$ cat config.mk
export PLATFORM = asap7
export DESIGN_NAME = pc_fetch_unit
export DESIGN_NICKNAME = d
export VERILOG_FILES = /design/src/rtl/pc_fetch_unit.sv
export SDC_FILE = /design/constraint.sdc
export NUM_CORES = 1
export LEC_CHECK = 0
export BUFFER_PORTS_ARGS = -buffer_cell BUFx4_ASAP7_75t_R
export CORE_ASPECT_RATIO = 1.4
export CORE_MARGIN = 1.5
export CORE_UTILIZATION = 35
export CORNER = BC
export CTS_BUF_LIST = BUFx8_ASAP7_75t_R
export CTS_CLUSTER_SIZE = 30
export DETAILED_ROUTE_END_ITERATION = 7
export GPL_TIMING_DRIVEN = 0
export HOLD_SLACK_MARGIN = 3.0
export PLACE_DENSITY = 0.63
export SYNTH_ARGS = -nofsm -noshare
export SYNTH_HDL_FRONTEND = slang
export SYNTH_SLANG_ARGS = --single-unit
$ cat constraint.sdc
# times in ps, capacitances in fF
create_clock -name clk -period 230 [get_ports clk]
set_input_delay 11.5 -clock clk [delete_from_list [all_inputs] [get_ports clk]]
set_output_delay 11.5 -clock clk [all_outputs]
set_load 2 [all_outputs]
$ cat src/rtl/pc_fetch_unit.sv
// pc_fetch_unit
// ----------------------------------------------------------------------------
// Instruction-fetch stage. It keeps the program counter, issues requests to
// instruction memory and fills the IF/ID pipeline register. It honours hazard
// stalls from the hazard unit and branch/jump redirects from later stages.
//
// A redirect (PCSource 1 or 2) takes priority over Stall and always flushes
// IF/ID (Valid_ID<=0) at the next edge.
//
// FSM states:
//   FETCH   - PC is on the bus. A returned word is accepted into IF/ID, or
//             parked in the hold buffer while stalled.
//   HOLD    - A word is parked while Stall is high. No request is issued.
//   DISCARD - A redirect arrived while an access was outstanding. The old
//             access runs to completion and its data is dropped; then fetch
//             resumes at the pending target.
//
// Handshake: IMemReq/IMemAddr form a request that is held stable until the
// cycle in which IMemReady is high. IMemData is valid only in that same
// cycle. No request is issued in HOLD or while rst_n is low.
//
// Ports:
//   clk, rst_n       rising-edge clock, synchronous active-low reset
//   PCSource[1:0]    0 seq, 1 branch, 2 jump, 3 reserved (acts as seq)
//   PC_branch[31:0]  branch target (bits [1:0] ignored)
//   PC_jump[31:0]    jump target (bits [1:0] ignored)
//   Stall            hold request for IF/ID
//   IMemReq          instruction-memory request
//   IMemAddr[31:0]   fetch address
//   IMemReady        access complete; IMemData valid this cycle
//   IMemData[31:0]   fetched word
//   Instr_ID[31:0]   IF/ID instruction
//   PC_plus4_ID      IF/ID fetch PC + 4
//   Valid_ID         IF/ID holds a real instruction
//   FetchCount       instructions loaded into IF/ID (FETCH_PERF_EN only)
//   FlushCount       redirect cycles (FETCH_PERF_EN only)
//   fsm_state[1:0]   debug view of the FSM: 0 FETCH, 1 DISCARD, 2 HOLD
//
// Configuration: define FETCH_PERF_EN to build the two performance counters.
// Without it, both counters read 0 and no counter flops are built.
// ----------------------------------------------------------------------------
module pc_fetch_unit #(
  parameter logic [31:0] RESET_PC = 32'h0000_0000
) (
  input  logic        clk,
  input  logic        rst_n,
  input  logic [1:0]  PCSource,
  input  logic [31:0] PC_branch,
  input  logic [31:0] PC_jump,
  input  logic        Stall,
  output logic        IMemReq,
  output logic [31:0] IMemAddr,
  input  logic        IMemReady,
  input  logic [31:0] IMemData,
  output logic [31:0] Instr_ID,
  output logic [31:0] PC_plus4_ID,
  output logic        Valid_ID,
  output logic [31:0] FetchCount,
  output logic [31:0] FlushCount,
  output logic [1:0]  fsm_state
);

  typedef enum logic [1:0] {
    FETCH   = 2'd0,
    DISCARD = 2'd1,
    HOLD    = 2'd2
  } state_t;

  state_t      state;
  logic [31:0] pc;
  logic [31:0] pend;
  logic [31:0] hold_buf;

  logic        redirect;
  logic [31:0] target;
  logic [31:0] pc_plus4;

  always_comb begin
    redirect = (PCSource == 2'd1) || (PCSource == 2'd2);
    target   = (PCSource == 2'd2) ? PC_jump : PC_branch;
    target   = target & 32'hFFFF_FFFC;
  end

  // Wraps naturally at 2^32.
  assign pc_plus4 = pc + 32'd4;

  // In DISCARD the PC is left untouched, so pc is still the outstanding
  // address and the bus stays stable until the access completes.
  assign IMemAddr  = pc;
  assign IMemReq   = rst_n && (state != HOLD);
  assign fsm_state = state;

  always_ff @(posedge clk) begin
    if (!rst_n) begin
      state       <= FETCH;
      pc          <= RESET_PC;
      pend        <= 32'd0;
      hold_buf    <= 32'd0;
      Instr_ID    <= 32'd0;
      PC_plus4_ID <= 32'd0;
      Valid_ID    <= 1'b0;
    end else begin
      case (state)
        FETCH: begin
          if (redirect) begin
            Valid_ID <= 1'b0;
            if (IMemReady) begin
              pc <= target;
            end else begin
              pend  <= target;
              state <= DISCARD;
            end
          end else if (IMemReady && !Stall) begin
            Instr_ID    <= IMemData;
            PC_plus4_ID <= pc_plus4;
            Valid_ID    <= 1'b1;
            pc          <= pc_plus4;
          end else if (IMemReady) begin
            // Stalled with a word in hand: park it, leave IF/ID alone.
            hold_buf <= IMemData;
            state    <= HOLD;
          end else if (!Stall) begin
            Valid_ID <= 1'b0;
          end
        end

        HOLD: begin
          if (redirect) begin
            Valid_ID <= 1'b0;
            pc       <= target;
            state    <= FETCH;
          end else if (!Stall) begin
            Instr_ID    <= hold_buf;
            PC_plus4_ID <= pc_plus4;
            Valid_ID    <= 1'b1;
            pc          <= pc_plus4;
            state       <= FETCH;
          end
        end

        DISCARD: begin
          if (redirect || !Stall) begin
            Valid_ID <= 1'b0;
          end
          if (IMemReady) begin
            // The newest redirect wins, even one landing on the ready cycle.
            pc    <= redirect ? target : pend;
            state <= FETCH;
          end else if (redirect) begin
            pend <= target;
          end
        end

        default: state <= FETCH;
      endcase
    end
  end

`ifdef FETCH_PERF_EN
  logic fetch_load;

  always_comb begin
    fetch_load = 1'b0;
    if (!redirect && !Stall) begin
      fetch_load = ((state == FETCH) && IMemReady) || (state == HOLD);
    end
  end

  always_ff @(posedge clk) begin
    if (!rst_n) begin
      FetchCount <= 32'd0;
      FlushCount <= 32'd0;
    end else begin
      if (fetch_load) FetchCount <= FetchCount + 32'd1;
      if (redirect)   FlushCount <= FlushCount + 32'd1;
    end
  end
`else
  assign FetchCount = 32'd0;
  assign FlushCount = 32'd0;
`endif

endmodule

Word-level counts from Yosys, hierarchy flattened
Cells that the tools add are included.

word-level totals
  register bits after elaboration = 163
  output and inout port bits = 164

cells by class
  add/sub/neg operators = 1
  equal/unequal tests = 22
  muxes and demuxes = 37
  bitwise gates (word level) = 2
  reductions and logical operators = 15

operators by type and width
  kind                                                                    number
  32-bit 2-to-1 mux                                                       17
  32-bit case mux with 2 select lines                                     3
  32-bit case mux with 3 select lines                                     1
  32-bit by 3-bit adder with 32-bit output (second input constant)        1
  2-bit inequality test (second input constant)                           10
  5-bit AND reduction                                                     4
  3-bit inequality test (second input constant)                           6
  2-bit 2-to-1 mux                                                        7
  4-bit inequality test (second input constant)                           2
  4-bit AND reduction                                                     2
  1-bit 2-to-1 mux                                                        7
  2-bit case mux with 3 select lines                                      1
  2-bit by 1-bit equality test with 1-bit output (second input constant)  2
  2-bit equality test (second input constant)                             2
  2-bit nonzero test                                                      2
  1-bit case mux with 3 select lines                                      1
  3-bit nonzero test                                                      1
  1-bit logical AND                                                       2
  2-bit zero test                                                         1
  1-bit logical OR                                                        2
  1-bit NOT                                                               2
  1-bit zero test                                                         1

Logic depth before layout (Yosys ltp)
Gate-level depths: netlist of the first run.

  depth after elaboration = 5
  depth in mapped cells = 8
  gate-level depth less buffers = 5

Least setup slack after synthesis of the first run
No wires, ideal clock.

  path type = reg2reg
  start = register pc[4] (netlist: IMemAddr[4])
  end = register PC_plus4_ID[29]
  library setup time = 15.1 ps
  data arrival time = 205.8 ps
  data required time = 214.9 ps
  setup slack = 9.1 ps
  cell stages (with the launch flop) = 7
  path buffers = 1
  path through = DFFHQNx1 OR5x1 BUFx6f OR4x1 OR3x1 AOI211x1 OA21x2

on the way
  cells in the longest elaborated chain, start to end = 4
  elaborated cells on any way between the ends = 6

RTL lines
  item                                         RTL line  source
  from (decl)                                  70        logic [31:0] pc;
  from (signal assigned)                       108       pc <= target;
  from (signal assigned)                       117       pc <= pc_plus4;
  from (signal assigned)                       130       pc <= target;
  32-bit by 3-bit adder with 32-bit output *   85        assign pc_plus4 = pc + 32'd4;
  32-bit 2-to-1 mux, on equally long branches  132, 113
  32-bit 2-to-1 mux, on equally long branches  128, 105
  32-bit case mux with 2 select lines *        103       case (state)
  to (signal assigned)                         115       PC_plus4_ID <= pc_plus4;
  to (signal assigned)                         134       PC_plus4_ID <= pc_plus4;
  to (decl)                                    56        output logic [31:0] PC_plus4_ID,

Every way passes the cells marked *; elsewhere a longest branch is shown, timed or not. The select of a mux whose other input is x is not followed.
A chain may end at the register's enable or synchronous reset.

Worst setup path after layout of the first run
  start = register pc[2] (netlist: IMemAddr[2])
  end = register pc[17] (netlist: IMemAddr[17])

on the way
  cells in the longest elaborated chain, start to end = 4
  elaborated cells on any way between the ends = 6

RTL lines
  item                                         RTL line
  32-bit by 3-bit adder with 32-bit output *   85
  32-bit 2-to-1 mux, on equally long branches  132, 113
  32-bit 2-to-1 mux, on equally long branches  128, 105
  32-bit case mux with 3 select lines *        103

Marks and branches as above.

==> out/metrics.yaml, run 1 <==
critical_path:
  cp_max_fo: 6
  critPathKind: "flip-flop to flip-flop"
  end_kind: "flip-flop"
  critPathRequiredTime_ps: 271
  startpoint_type: "flip-flop"
  arrival_ps: 270
yosys:
  synth_seq_area_share_pct: 35.9
  yosys.area_share.simple_pct: 19.3
  netlist.area_leader.share_pct: 35.9
  synth_fa_ha_area_share_pct: 0
  yosysMostFrequentCell: "DFFHQNx1"
  synth_seq_cells: 163
  synth_comb_area_leader: "compound AO/OA/AOI/OAI gates"
  ys_warn_count: 1
  synth_xor_area_share_pct: 1.23
  synth_compound_area_share_pct: 30.4
  synth-async-reset-ratio_pct: 0
  syn_inst: 1104
  synthTopCellsByCount: "DFFHQNx1, BUFx2, OA211x2"
  synth.distinct_cells: 36
  yosys-top-cells-area: "DFFHQNx1, OA211x2, BUFx2"
  syn_area_um2: 132
  yosysTopAreaCell: "DFFHQNx1"
  syn_avg_cell_area_um2: 0.120
  synth_ff_type: "DFFHQNx1"
route:
  wl_m2_um: 1470
  vias: 11100
  drcViolationCount: 0
  via_per_inst: 6.66
  drt_iter0_drc: 187
  dr.pass1.iters: 4
  ant_nets: 0
  wl_m4_um: 390
  wl_per_cell_um: 2.35
  drt_wl_total_um: 3920
  wl_m3_um: 1950
placed_design:
  place_area_um2: 160
  numPortBuffers: 194
  dp.cells: 1529
  hpwl_um: 3140
  gp_congestion: 0.550
sta:
  setup_viol: 0
  tightestPinTransition_ps: 67.9
  final_min_period_over_clock_period_pct: 99.5
  relSlewSlack_pct: 78.8
  rsz0062_at_grt: "yes"
  skew_ps: 4.05
  fin_crit_ps: 229
  finalHoldViolations: 0
  slew_viol_final: 0
  fmax_ghz: 4.37
clocking:
  h-tree-depth: 4
  clk_pin_slew_ps: 17
  cts_buffers: 17
  clkSinkCount: 163
  cts-root-buf: "BUFx8"
  clkLatencyLatePin_ps: 51
  cts_tree: "built"
  cts_max_path_buffers: 2
floorplan:
  design.core.area_um2: 372
  die_x_um: 19.4
  start_util_pct: 35.5
  rows: 84
  boundaryPins: 266
  die-area_um2: 505
  die_y_um: 26.0
final_layout:
  layout.nets: 1587
  fillers: 1974
  multi_input_area_um2: 67.4
  final_core_utilization_pct: 46.3
  antenna_cells: 0
  drive_above_1_share_pct: 49.6
  seq_area_um2: 47.5
  stdcell_count: 1665
  area_growth_pct: 30.3
  fin_area_um2: 172
flow_run:
  maxCapViolations: 0
grt:
  grt_first_pass_wirelength_um: 5780
  grt_pass1_vias: 10100
  grt_overflow: 0
  grt_max_degree: 17
  grtUsageTotal_pct: 9.08
min_path:
  holdCritPathClass: "input pin to flip-flop"
pwr:
  power_mw: 2.88
  peakVddDrop_mv: 9.21
  power_density_nw_per_um2: 16700
  leakagePower_nw: 112
status:
  status: "completed"
## where the power goes
| part | internal [mW] | switching, mW | total [mW] | leakage (nW) |
|---|---|---|---|---|
| Sequential | 1.18 | 0.0627 | 1.25 | 26.6 |
| Combinational | 0.433 | 0.374 | 0.808 | 81.7 |
| Clock | 0.375 | 0.453 | 0.828 | 3.59 |
| Total | 1.99 | 0.890 | 2.88 | 112 |
## cells in the final DEF, fill, tap and decap left out, types with 5 or more instances in the layout
master    Yosys  layout
NAND2x1     114     114
BUFx8         0      17
OA22x2        5       5
AOI221x1      5       5
BUFx2       149     231
OR5x1         7       6
AND2x2       21      20
AO221x1       7       7
INVx4         0       5
NOR2x1       15      15
OA211x2     125     125
DFFHQNx1    163     162
BUFx3         6      29
OA21x2       78      78
TIELOx1       1      64
OR4x1        21      21
OAI21x1      25      25
AO21x1       98      98
XNOR2x2       6       6
INVx1       124     123
OR3x1        27      26
BUFx4         0     194
AOI211x1      7       7
AND3x1       69      69
## layer usage
metal	vias to the layer above	GRT usage, %	part of all wire, %
M7	-	0	0
M6	0	0	0
M5	0	2.06	2.6
M4	108	3.78	10
M3	679	19.0	50
M2	5863	19.1	38
M1	4438	-	-
## critical path: stages, from the launching register on
cell,delay (ps)
DFFHQNx1,38
BUFx6f,16
OR5x1,44
BUFx6f,21
OR5x1,30
BUFx3,18
NAND2x1,9
AO21x1,18
AND4x1,22
## metrics by stage
stage	hold slack, ps	TNS (ps)	setup slack [ps]
6_report	5.09	0	1.05
4_1_cts	3.13	0	0.600
2_1_floorplan	18.3	0	9.14
5_1_grt	3.25	-3.58	-2.14
3_5_place_dp	39.7	-316	-14.5
3_3_place_gp	38.4	-297	-14.2
## registers in the layout, indices dropped and copies added (netlist names)
register	cells
Valid_ID	1
PC_plus4_ID	32
fsm_state	2
pend	32
hold_buf	32
IMemAddr	32
Instr_ID	32
## final cells by class
class | count | share of cell area (%)
flip-flops and latches | 163 | 27.6
clock inverters | 14 | 0.880
repair buffers | 300 | 16.1
clock buffers | 17 | 1.73
multi-input cells | 657 | 39.1
tie cells | 64 | 1.62
well taps | 168 | 2.84
plain buffers | 158 | 6.95
inverters | 124 | 3.16
## final timing paths
check                                   start           end  slack, ps  cells after the start
worst max-delay path              IMemAddr[2]  IMemAddr[17]          1                      8
worst min-delay path            PC_branch[11]      pend[11]          5                      3
worst max register to register    IMemAddr[2]  IMemAddr[17]          1                      8
worst min register to register        pend[0]       pend[0]         41                      2
## cells by family after synthesis
group                     after synthesis
buffers and inverters                 283
and+or+nand+nor                       284
DFF                                   163
xor gates and xnor gates               10
AOI/OAI and AO/OA                     363
other                                   1
## what timing repair did
action,in CTS,in global routing
endpoints found under the setup margin,46,27
gates cloned,0,0
endpoints found under the hold margin,89,2
hold buffers,86,2
pin swaps,4,12
setup buffers,4,14
gates resized for setup,8,3
Note: power is estimated with default switching activity, not from simulation.
==> run 2: changes to the inputs <==
--- a/config.mk
+++ b/config.mk
@@ -16,6 +16,8 @@
 export GPL_TIMING_DRIVEN = 0
 export HOLD_SLACK_MARGIN = 3.0
 export PLACE_DENSITY = 0.63
+export RECOVER_POWER = 50
+export REMOVE_ABC_BUFFERS = 1
 export SYNTH_ARGS = -nofsm -noshare
 export SYNTH_HDL_FRONTEND = slang
 export SYNTH_SLANG_ARGS = --single-unit
==> run 2 against run 1 <==
Effect of this change:
- critical path depth down 3
- via count down 4.1%
- sequential share of layout area up 1.5 points
- flip-flop and latch count unchanged
- final cell count down 8.2%
- utilization down 2.3 points
- global-route usage down 0.56 points
- count of clock-buffer cells in the layout up 2
- sequential power about the same
- clock skew up 1.5 ps
- routed wire length down 6.1%
- critical path type unchanged
- critical endpoint is now IMemAddr[22]
==> out/metrics.yaml, run 2 (synthesis results as in run 1) <==
status:
  status: "completed"  # unchanged
floorplan:
  design.core.area_um2: 372  # unchanged
  die_x_um: 19.4  # unchanged
  boundaryPins: 266  # unchanged
  die-area_um2: 505  # unchanged
  start_util_pct: 35.5  # unchanged
  die_y_um: 26.0  # unchanged
  rows: 84  # unchanged
critical_path:
  cp_max_fo: 6  # unchanged
  reg2reg_slack_ps: 3  # was 1 ps
  path_delay_family: "simple AND/OR/NAND/NOR gates"  # unchanged
  critPathRequiredTime_ps: 266  # was 271 ps
  arrival_ps: 263  # was 270 ps
  startpoint_type: "flip-flop"  # unchanged
  critPathKind: "flip-flop to flip-flop"  # unchanged
  slowest_stage: "DFFHQNx1"  # was OR5x1
  end_kind: "flip-flop"  # unchanged
  cp_cell_sequence: "OR4x1, OR5x2, OR4x1, AO31x2, AOI221x1"  # was BUFx6f, OR5x1, BUFx6f, OR5x1, BUFx3, NAND2x1, AO21x1, AND4x1
  critical_path_buf_inv_count: 0  # was 3
  worstReg2RegEnd: "IMemAddr[22]"  # was IMemAddr[17]
  r2r_cells: 5  # was 8
  cpPeakStageDelay_ps: 53  # was 44 ps
  crit_top_cell: "OR4x1"
  worstReg2RegStart: "IMemAddr[15]"  # was IMemAddr[2]
clocking:
  cts_buffers: 17  # unchanged
  clkSinkCount: 163  # unchanged
  cts_max_path_buffers: 2  # unchanged
  clkLatencyLatePin_ps: 53  # was 51 ps
  cts_tree: "built"  # unchanged
  cts-root-buf: "BUFx8"  # unchanged
  h-tree-depth: 4  # unchanged
  clk_pin_slew_ps: 20  # was 17 ps
route:
  drt_iter0_drc: 260  # was 187
  via_per_inst: 6.96  # was 6.66
  vias: 10600  # was 11100
  wl_per_cell_um: 2.41  # was 2.35 µm
  wl_m3_um: 1770  # was 1950 µm
  drt_wl_total_um: 3680  # was 3920 µm
  dr.pass1.iters: 4  # unchanged
  ant_nets: 0  # unchanged
  drcViolationCount: 0  # unchanged
  wl_m2_um: 1420  # was 1470 µm
  wl_m4_um: 369  # was 390 µm
min_path:
  holdPathEnd: "IMemAddr[13]"  # was pend[11]
  hold_path_depth: 5  # was 3
  holdCritPathClass: "input pin to flip-flop"  # unchanged
  hold_start: "PC_branch[13]"  # was PC_branch[11]
pwr:
  peakVddDrop_mv: 8.38  # was 9.21 mV
  leakagePower_nw: 105  # was 112 nW
  power_density_nw_per_um2: 17400  # was 16700 nW/µm²
  power_mw: 2.85  # was 2.88 mW
final_layout:
  layout_common_cells: "BUFx4, DFFHQNx1, OA211x2, INVx1, NAND2x1"  # was BUFx2, BUFx4, DFFHQNx1, OA211x2, INVx1
  antenna_cells: 0  # unchanged
  final_common_cell: "BUFx4"  # was BUFx2
  drive_above_1_share_pct: 45.4  # was 49.6%
  layout.nets: 1449  # was 1587
  area_growth_pct: 23.7  # was 30.3%
  stdcell_count: 1528  # was 1665
sta:
  fmax_ghz: 4.40  # was 4.37 GHz
  rsz0062_at_grt: "no"  # was yes
  fin_ws_ps: 2.75  # was 1.05 ps
  setup_viol: 0  # unchanged
  finalHoldViolations: 0  # unchanged
  final_min_period_over_clock_period_pct: 98.8  # was 99.5%
  relSlewSlack_pct: 11.9  # was 78.8%
  tightestPinTransition_ps: 282  # was 67.9 ps
  skew_ps: 5.56  # was 4.05 ps
  fin_crit_ps: 227  # was 229 ps
  slew_viol_final: 0  # unchanged
placed_design:
  pre_cts_ws_ps: -158  # was -14.5 ps
  numPortBuffers: 197  # was 194
  gp_congestion: 0.588  # was 0.550
  hpwl_um: 2430  # was 3140 µm
  dp.cells: 1376  # was 1529
grt:
  grt_max_degree: 162  # was 17
  grt_overflow: 0  # unchanged
  grtUsageTotal_pct: 8.52  # was 9.08%
  grt_first_pass_wirelength_um: 5500  # was 5780 µm
  grt_pass1_vias: 9841  # was 10100
flow_run:
  maxCapViolations: 0  # unchanged
[run 2: cell count changes in the layout (fill, tap and decap cells not counted), moves of 4 or more]
cell | previous run | this run
DFFHQNx1 | 162 | 158
BUFx3 | 29 | 16
DFFHQNx2 | 1 | 5
BUFx2 | 231 | 96
NAND2x2 | 0 | 5
[run 2: worst max path at each step]
stage | startpoint | to | slack (ps) | depth (start not counted)
2_1_floorplan | fsm_state[1] | PC_plus4_ID[31] | -117 | 5
3_3_place_gp | PCSource[1] | IMemAddr[17] | -250 | 6
3_5_place_dp | PCSource[1] | PC_plus4_ID[19] | -158 | 7
4_1_cts | IMemAddr[4] | IMemAddr[11] | 0.5 | 6
5_1_grt | IMemAddr[4] | IMemAddr[11] | 0.7 | 6
6_report | IMemAddr[15] | IMemAddr[22] | 3 | 5
[run 2: worst register-to-register path: cells and delay by family (launching register included)]
family | cells | stage delay (ps)
simple gates | 3 | 131
compound gates | 2 | 27
flops | 1 | 53
[run 2: power breakdown]
group	switching (mW)	leakage (nW)	internal, mW	total (mW)
clock	0.437	3.61	0.403	0.840
combinational	0.354	74.7	0.408	0.762
sequential	0.0666	26.8	1.18	1.25
total	0.858	105	1.99	2.85
[run 2: cell type report]
cell class                 instances  area, µm²
fill                            1895        209
multi-input combinational        664       68.9
sequential                       163       47.6
timing repair buffer             313       29.6
inverter                         124       5.51
tap                              168       4.90
clock buffer                      19       3.32
tie                               64       2.80
clock inverter                    13       1.02
[run 2: per-layer routing]
metal / GRT usage [%] / share of wire [%]
M2: 18.3 / 39
M3: 17.2 / 48
M4: 3.69 / 10
M5: 2.32 / 3.3
M6: 0 / 0
M7: 0 / 0
[run 2: stage by stage]
stage,instance area (µm²),util [%],setup TNS [ps],hold WS (ps)
floorplan,123,-,-13535,11.0
global placement,148,39.8,-28169,37.9
detailed placement,149,40.1,-14878,38.4
CTS,163,43.7,0,3.23
global route,164,44.0,0,3.67
finish,164,44.0,0,3.37
[run 2: repair_timing]
action                     CTS  global route
hold buffers                93             0
pin swaps                    8             1
gates cloned                 6             1
resized for setup           22             6
setup endpoints to repair  160            61
hold endpoints to repair    97             0
setup buffers               12             8
==> run 3: changes to the inputs <==
--- a/config.mk
+++ b/config.mk
@@ -5,7 +5,8 @@
 export SDC_FILE = /design/constraint.sdc
 export NUM_CORES = 1
 export LEC_CHECK = 0
-export BUFFER_PORTS_ARGS = -buffer_cell BUFx4_ASAP7_75t_R
+export CELL_PAD_IN_SITES_DETAIL_PLACEMENT = 2
+export CELL_PAD_IN_SITES_GLOBAL_PLACEMENT = 2
 export CORE_ASPECT_RATIO = 1.4
 export CORE_MARGIN = 1.5
 export CORE_UTILIZATION = 35
@@ -13,9 +14,10 @@
 export CTS_BUF_LIST = BUFx8_ASAP7_75t_R
 export CTS_CLUSTER_SIZE = 30
 export DETAILED_ROUTE_END_ITERATION = 7
+export DONT_BUFFER_PORTS = 1
 export GPL_TIMING_DRIVEN = 0
 export HOLD_SLACK_MARGIN = 3.0
-export PLACE_DENSITY = 0.63
+export PLACE_DENSITY = 0.8
 export RECOVER_POWER = 50
 export REMOVE_ABC_BUFFERS = 1
 export SYNTH_ARGS = -nofsm -noshare
==> run 3 against run 2 <==
Effect of this change:
- the flow now finishes with violations (setup timing)
- worst setup slack got worse by 6.8 ps
- critical path type unchanged
- global-route usage grew 2.2 points
- non-clock buffer count shrank 52
- largest power group unchanged
- worst hold slack improved by 1.7 ps
- clock skew down 0.050 ps
- first-iteration DRC count is 16% lower
==> out/metrics.yaml, run 3 (synthesis results as in run 1) <==
grt:
  grt_first_pass_wirelength_um: 6750  # was 5500 µm
  grtUsageTotal_pct: 10.8  # was 8.52%
  grt_overflow: 0  # unchanged
  grt_max_degree: 66  # was 162
  grt_pass1_vias: 10800  # was 9841
min_path:
  hold_start: "PC_jump[5]"  # was PC_branch[13]
  holdCritPathClass: "input pin to flip-flop"  # unchanged
  hold_path_depth: 4  # was 5
sta:
  final_min_period_over_clock_period_pct: 102  # was 98.8%
  setup_viol: 5  # was 0
  holdWs_ps: 5.06  # was 3.37 ps
  rsz0062_at_grt: "yes"  # was no
  fin_crit_ps: 234  # was 227 ps
  fmax_ghz: 4.27  # was 4.40 GHz
  skew_ps: 5.51  # was 5.56 ps
  slew_viol_final: 0  # unchanged
  fin_ws_ps: -4.02  # was 2.75 ps
  tightestPinTransition_ps: 214  # was 282 ps
  finalHoldViolations: 0  # unchanged
  relSlewSlack_pct: 33.2  # was 11.9%
flow_run:
  maxCapViolations: 0  # unchanged
critical_path:
  path_delay_family: "buffers and inverters"  # was simple AND/OR/NAND/NOR gates
  cpPeakStageDelay_ps: 62  # was 53 ps
  reg2reg_slack_ps: -4  # was 3 ps
  critical_path_buf_inv_count: 3  # was 0
  crit_cells: 6  # was 5
  worstReg2RegEnd: "hold_buf[2]"  # was IMemAddr[22]
  startpoint_type: "flip-flop"  # unchanged
  startpoint: "fsm_state[0]"  # was IMemAddr[15]
  worstReg2RegStart: "fsm_state[0]"  # was IMemAddr[15]
  cp_max_fo: 35  # was 6
  slowest_stage: "DFFHQNx2"  # was DFFHQNx1
  cp_cell_sequence: "INVx2, OR5x2, BUFx16f, NAND2x1, OA211x2, BUFx2"  # was OR4x1, OR5x2, OR4x1, AO31x2, AOI221x1
  critPathKind: "flip-flop to flip-flop"  # unchanged
  arrival_ps: 277  # was 263 ps
  critPathRequiredTime_ps: 273  # was 266 ps
  r2r_cells: 6  # was 5
  end_kind: "flip-flop"  # unchanged
  cp-endpoint: "hold_buf[2]"  # was IMemAddr[22]
final_layout:
  layout.nets: 1396  # was 1449
  final_common_cell: "BUFx2"  # was BUFx4
  stdcell_count: 1475  # was 1528
  fin_area_um2: 155  # was 164 µm²
  antenna_cells: 0  # unchanged
  multi_input_area_um2: 68.8  # was 68.9 µm²
  layout_common_cells: "BUFx2, DFFHQNx1, OA211x2, INVx1, NAND2x1"  # was BUFx4, DFFHQNx1, OA211x2, INVx1, NAND2x1
  fillers: 2393  # was 1895
  drive_above_1_share_pct: 43.5  # was 45.4%
  seq_area_um2: 47.6  # about the same
  area_growth_pct: 16.9  # was 23.7%
pwr:
  p_int_mw: 1.94  # was 1.99 mW
  p_comb_share_pct: 24.8  # was 26.7%
  peakVddDrop_mv: 8.66  # was 8.38 mV
  switchingPower_uw: 903  # was 858 µW
  power_density_nw_per_um2: 18400  # was 17400 nW/µm²
  p_seq_share_pct: 44.2  # was 43.8%
  leakagePower_nw: 96.1  # was 105 nW
  p_sw_share_pct: 31.8  # was 30.1%
  pwr-share-clk_pct: 31.0  # was 29.5%
route:
  wl_m2_um: 1670  # was 1420 µm
  dr.pass1.iters: 4  # unchanged
  wl_m4_um: 475  # was 369 µm
  wl_m3_um: 2370  # was 1770 µm
  vias: 11100  # was 10600
  drt_iter0_drc: 219  # was 260
  drt_wl_total_um: 4680  # was 3680 µm
  drcViolationCount: 0  # unchanged
  ant_nets: 0  # unchanged
  via_per_inst: 7.50  # was 6.96
  wl_per_cell_um: 3.17  # was 2.41 µm
placed_design:
  numPortBuffers: 0  # was 197
  gp_congestion: 0.544  # was 0.588
  dp.cells: 1179  # was 1376
  pre_cts_ws_ps: -142  # was -158 ps
  hpwl_um: 2640  # was 2430 µm
  place_area_um2: 129  # was 149 µm²
clocking:
  h-tree-depth: 4  # unchanged
  cts_buffers: 17  # unchanged
  clkLatencyLatePin_ps: 53  # about the same
  clkSinkCount: 163  # unchanged
  cts_max_path_buffers: 2  # unchanged
  cts-root-buf: "BUFx8"  # unchanged
  clk_pin_slew_ps: 17  # was 20 ps
  cts_tree: "built"  # unchanged
floorplan:
  rows: 84  # unchanged
  start_util_pct: 35.5  # unchanged
  die_x_um: 19.4  # unchanged
  die_y_um: 26.0  # unchanged
  design.core.area_um2: 372  # unchanged
  die-area_um2: 505  # unchanged
  boundaryPins: 266  # unchanged
status:
  status: "complete, but fails checks"  # was completed
  violations: "setup timing"
run 3: changes by cell type in the layout (fill, tap and decap cells not counted), moves of 3 or more:
cell   change
BUFx4    -196
INVx3      -4
BUFx2    +142
INVx2      -3
BUFx3      +4
run 3: stage by stage:
step	setup TNS, ps	total power, mW	util (%)
2_1_floorplan	-13535	1.76	-
3_3_place_gp	-25752	1.84	34.4
3_5_place_dp	-13321	1.84	34.7
4_1_cts	0	2.82	41.3
5_1_grt	-26.0	2.91	41.5
6_report	-7.98	2.84	41.5
run 3: power groups by stage:
stage               sequential, mW  clock (mW)  combinational, mW
floorplan                     1.28           0              0.478
finish                        1.25       0.881              0.705
global placement              1.29           0              0.551
global route                  1.26       0.916              0.736
CTS                           1.25       0.884              0.687
detailed placement            1.29           0              0.545
run 3: layout make-up:
cell class	instances	share of cell area [%]
Inverter	124	3.55
Tie cell	64	1.81
Tap cell	168	3.17
Clock buffer	19	2.15
Multi-Input combinational cell	663	44.5
Clock inverter	13	1.08
Timing Repair Buffer	261	13.0
Sequential cell	163	30.8
run 3: timing repair:
item / CTS / global route
hold endpoints to repair: 139 / 1
hold buffers: 237 / 1
setup buffers: 14 / 6
endpoints found under the setup margin: 158 / 63
pin swaps: 7 / 5
gates resized for setup: 23 / 7
gates cloned: 5 / 1
run 3: how the worst min path moves through the flow:
stage                         endpoint  slack (ps)
after floorplan               pend[22]          11
after global placement    fsm_state[0]          20
after detailed placement  fsm_state[0]          22
after CTS                      pend[2]           3
after global routing           pend[1]           3
final                          pend[5]           5
run 3: tightest hold or removal path, delay by kind of cell:
family	cells	cell delay (ps)
AO/OA/AOI/OAI	2	35
AND/OR/NAND/NOR	1	10
buffers and inverters	1	13
run 3: layer usage:
| metal | up-vias | global-route usage (%) | share of wire [%] |
|---|---|---|---|
| M2 | 6243 | 20.4 | 36 |
| M5 | 0 | 2.64 | 3.4 |
| M1 | 4068 | - | - |
| M3 | 620 | 23.8 | 51 |
| M7 | - | 0 | 0 |
| M4 | 131 | 5.10 | 10 |
| M6 | 0 | 0 | 0 |
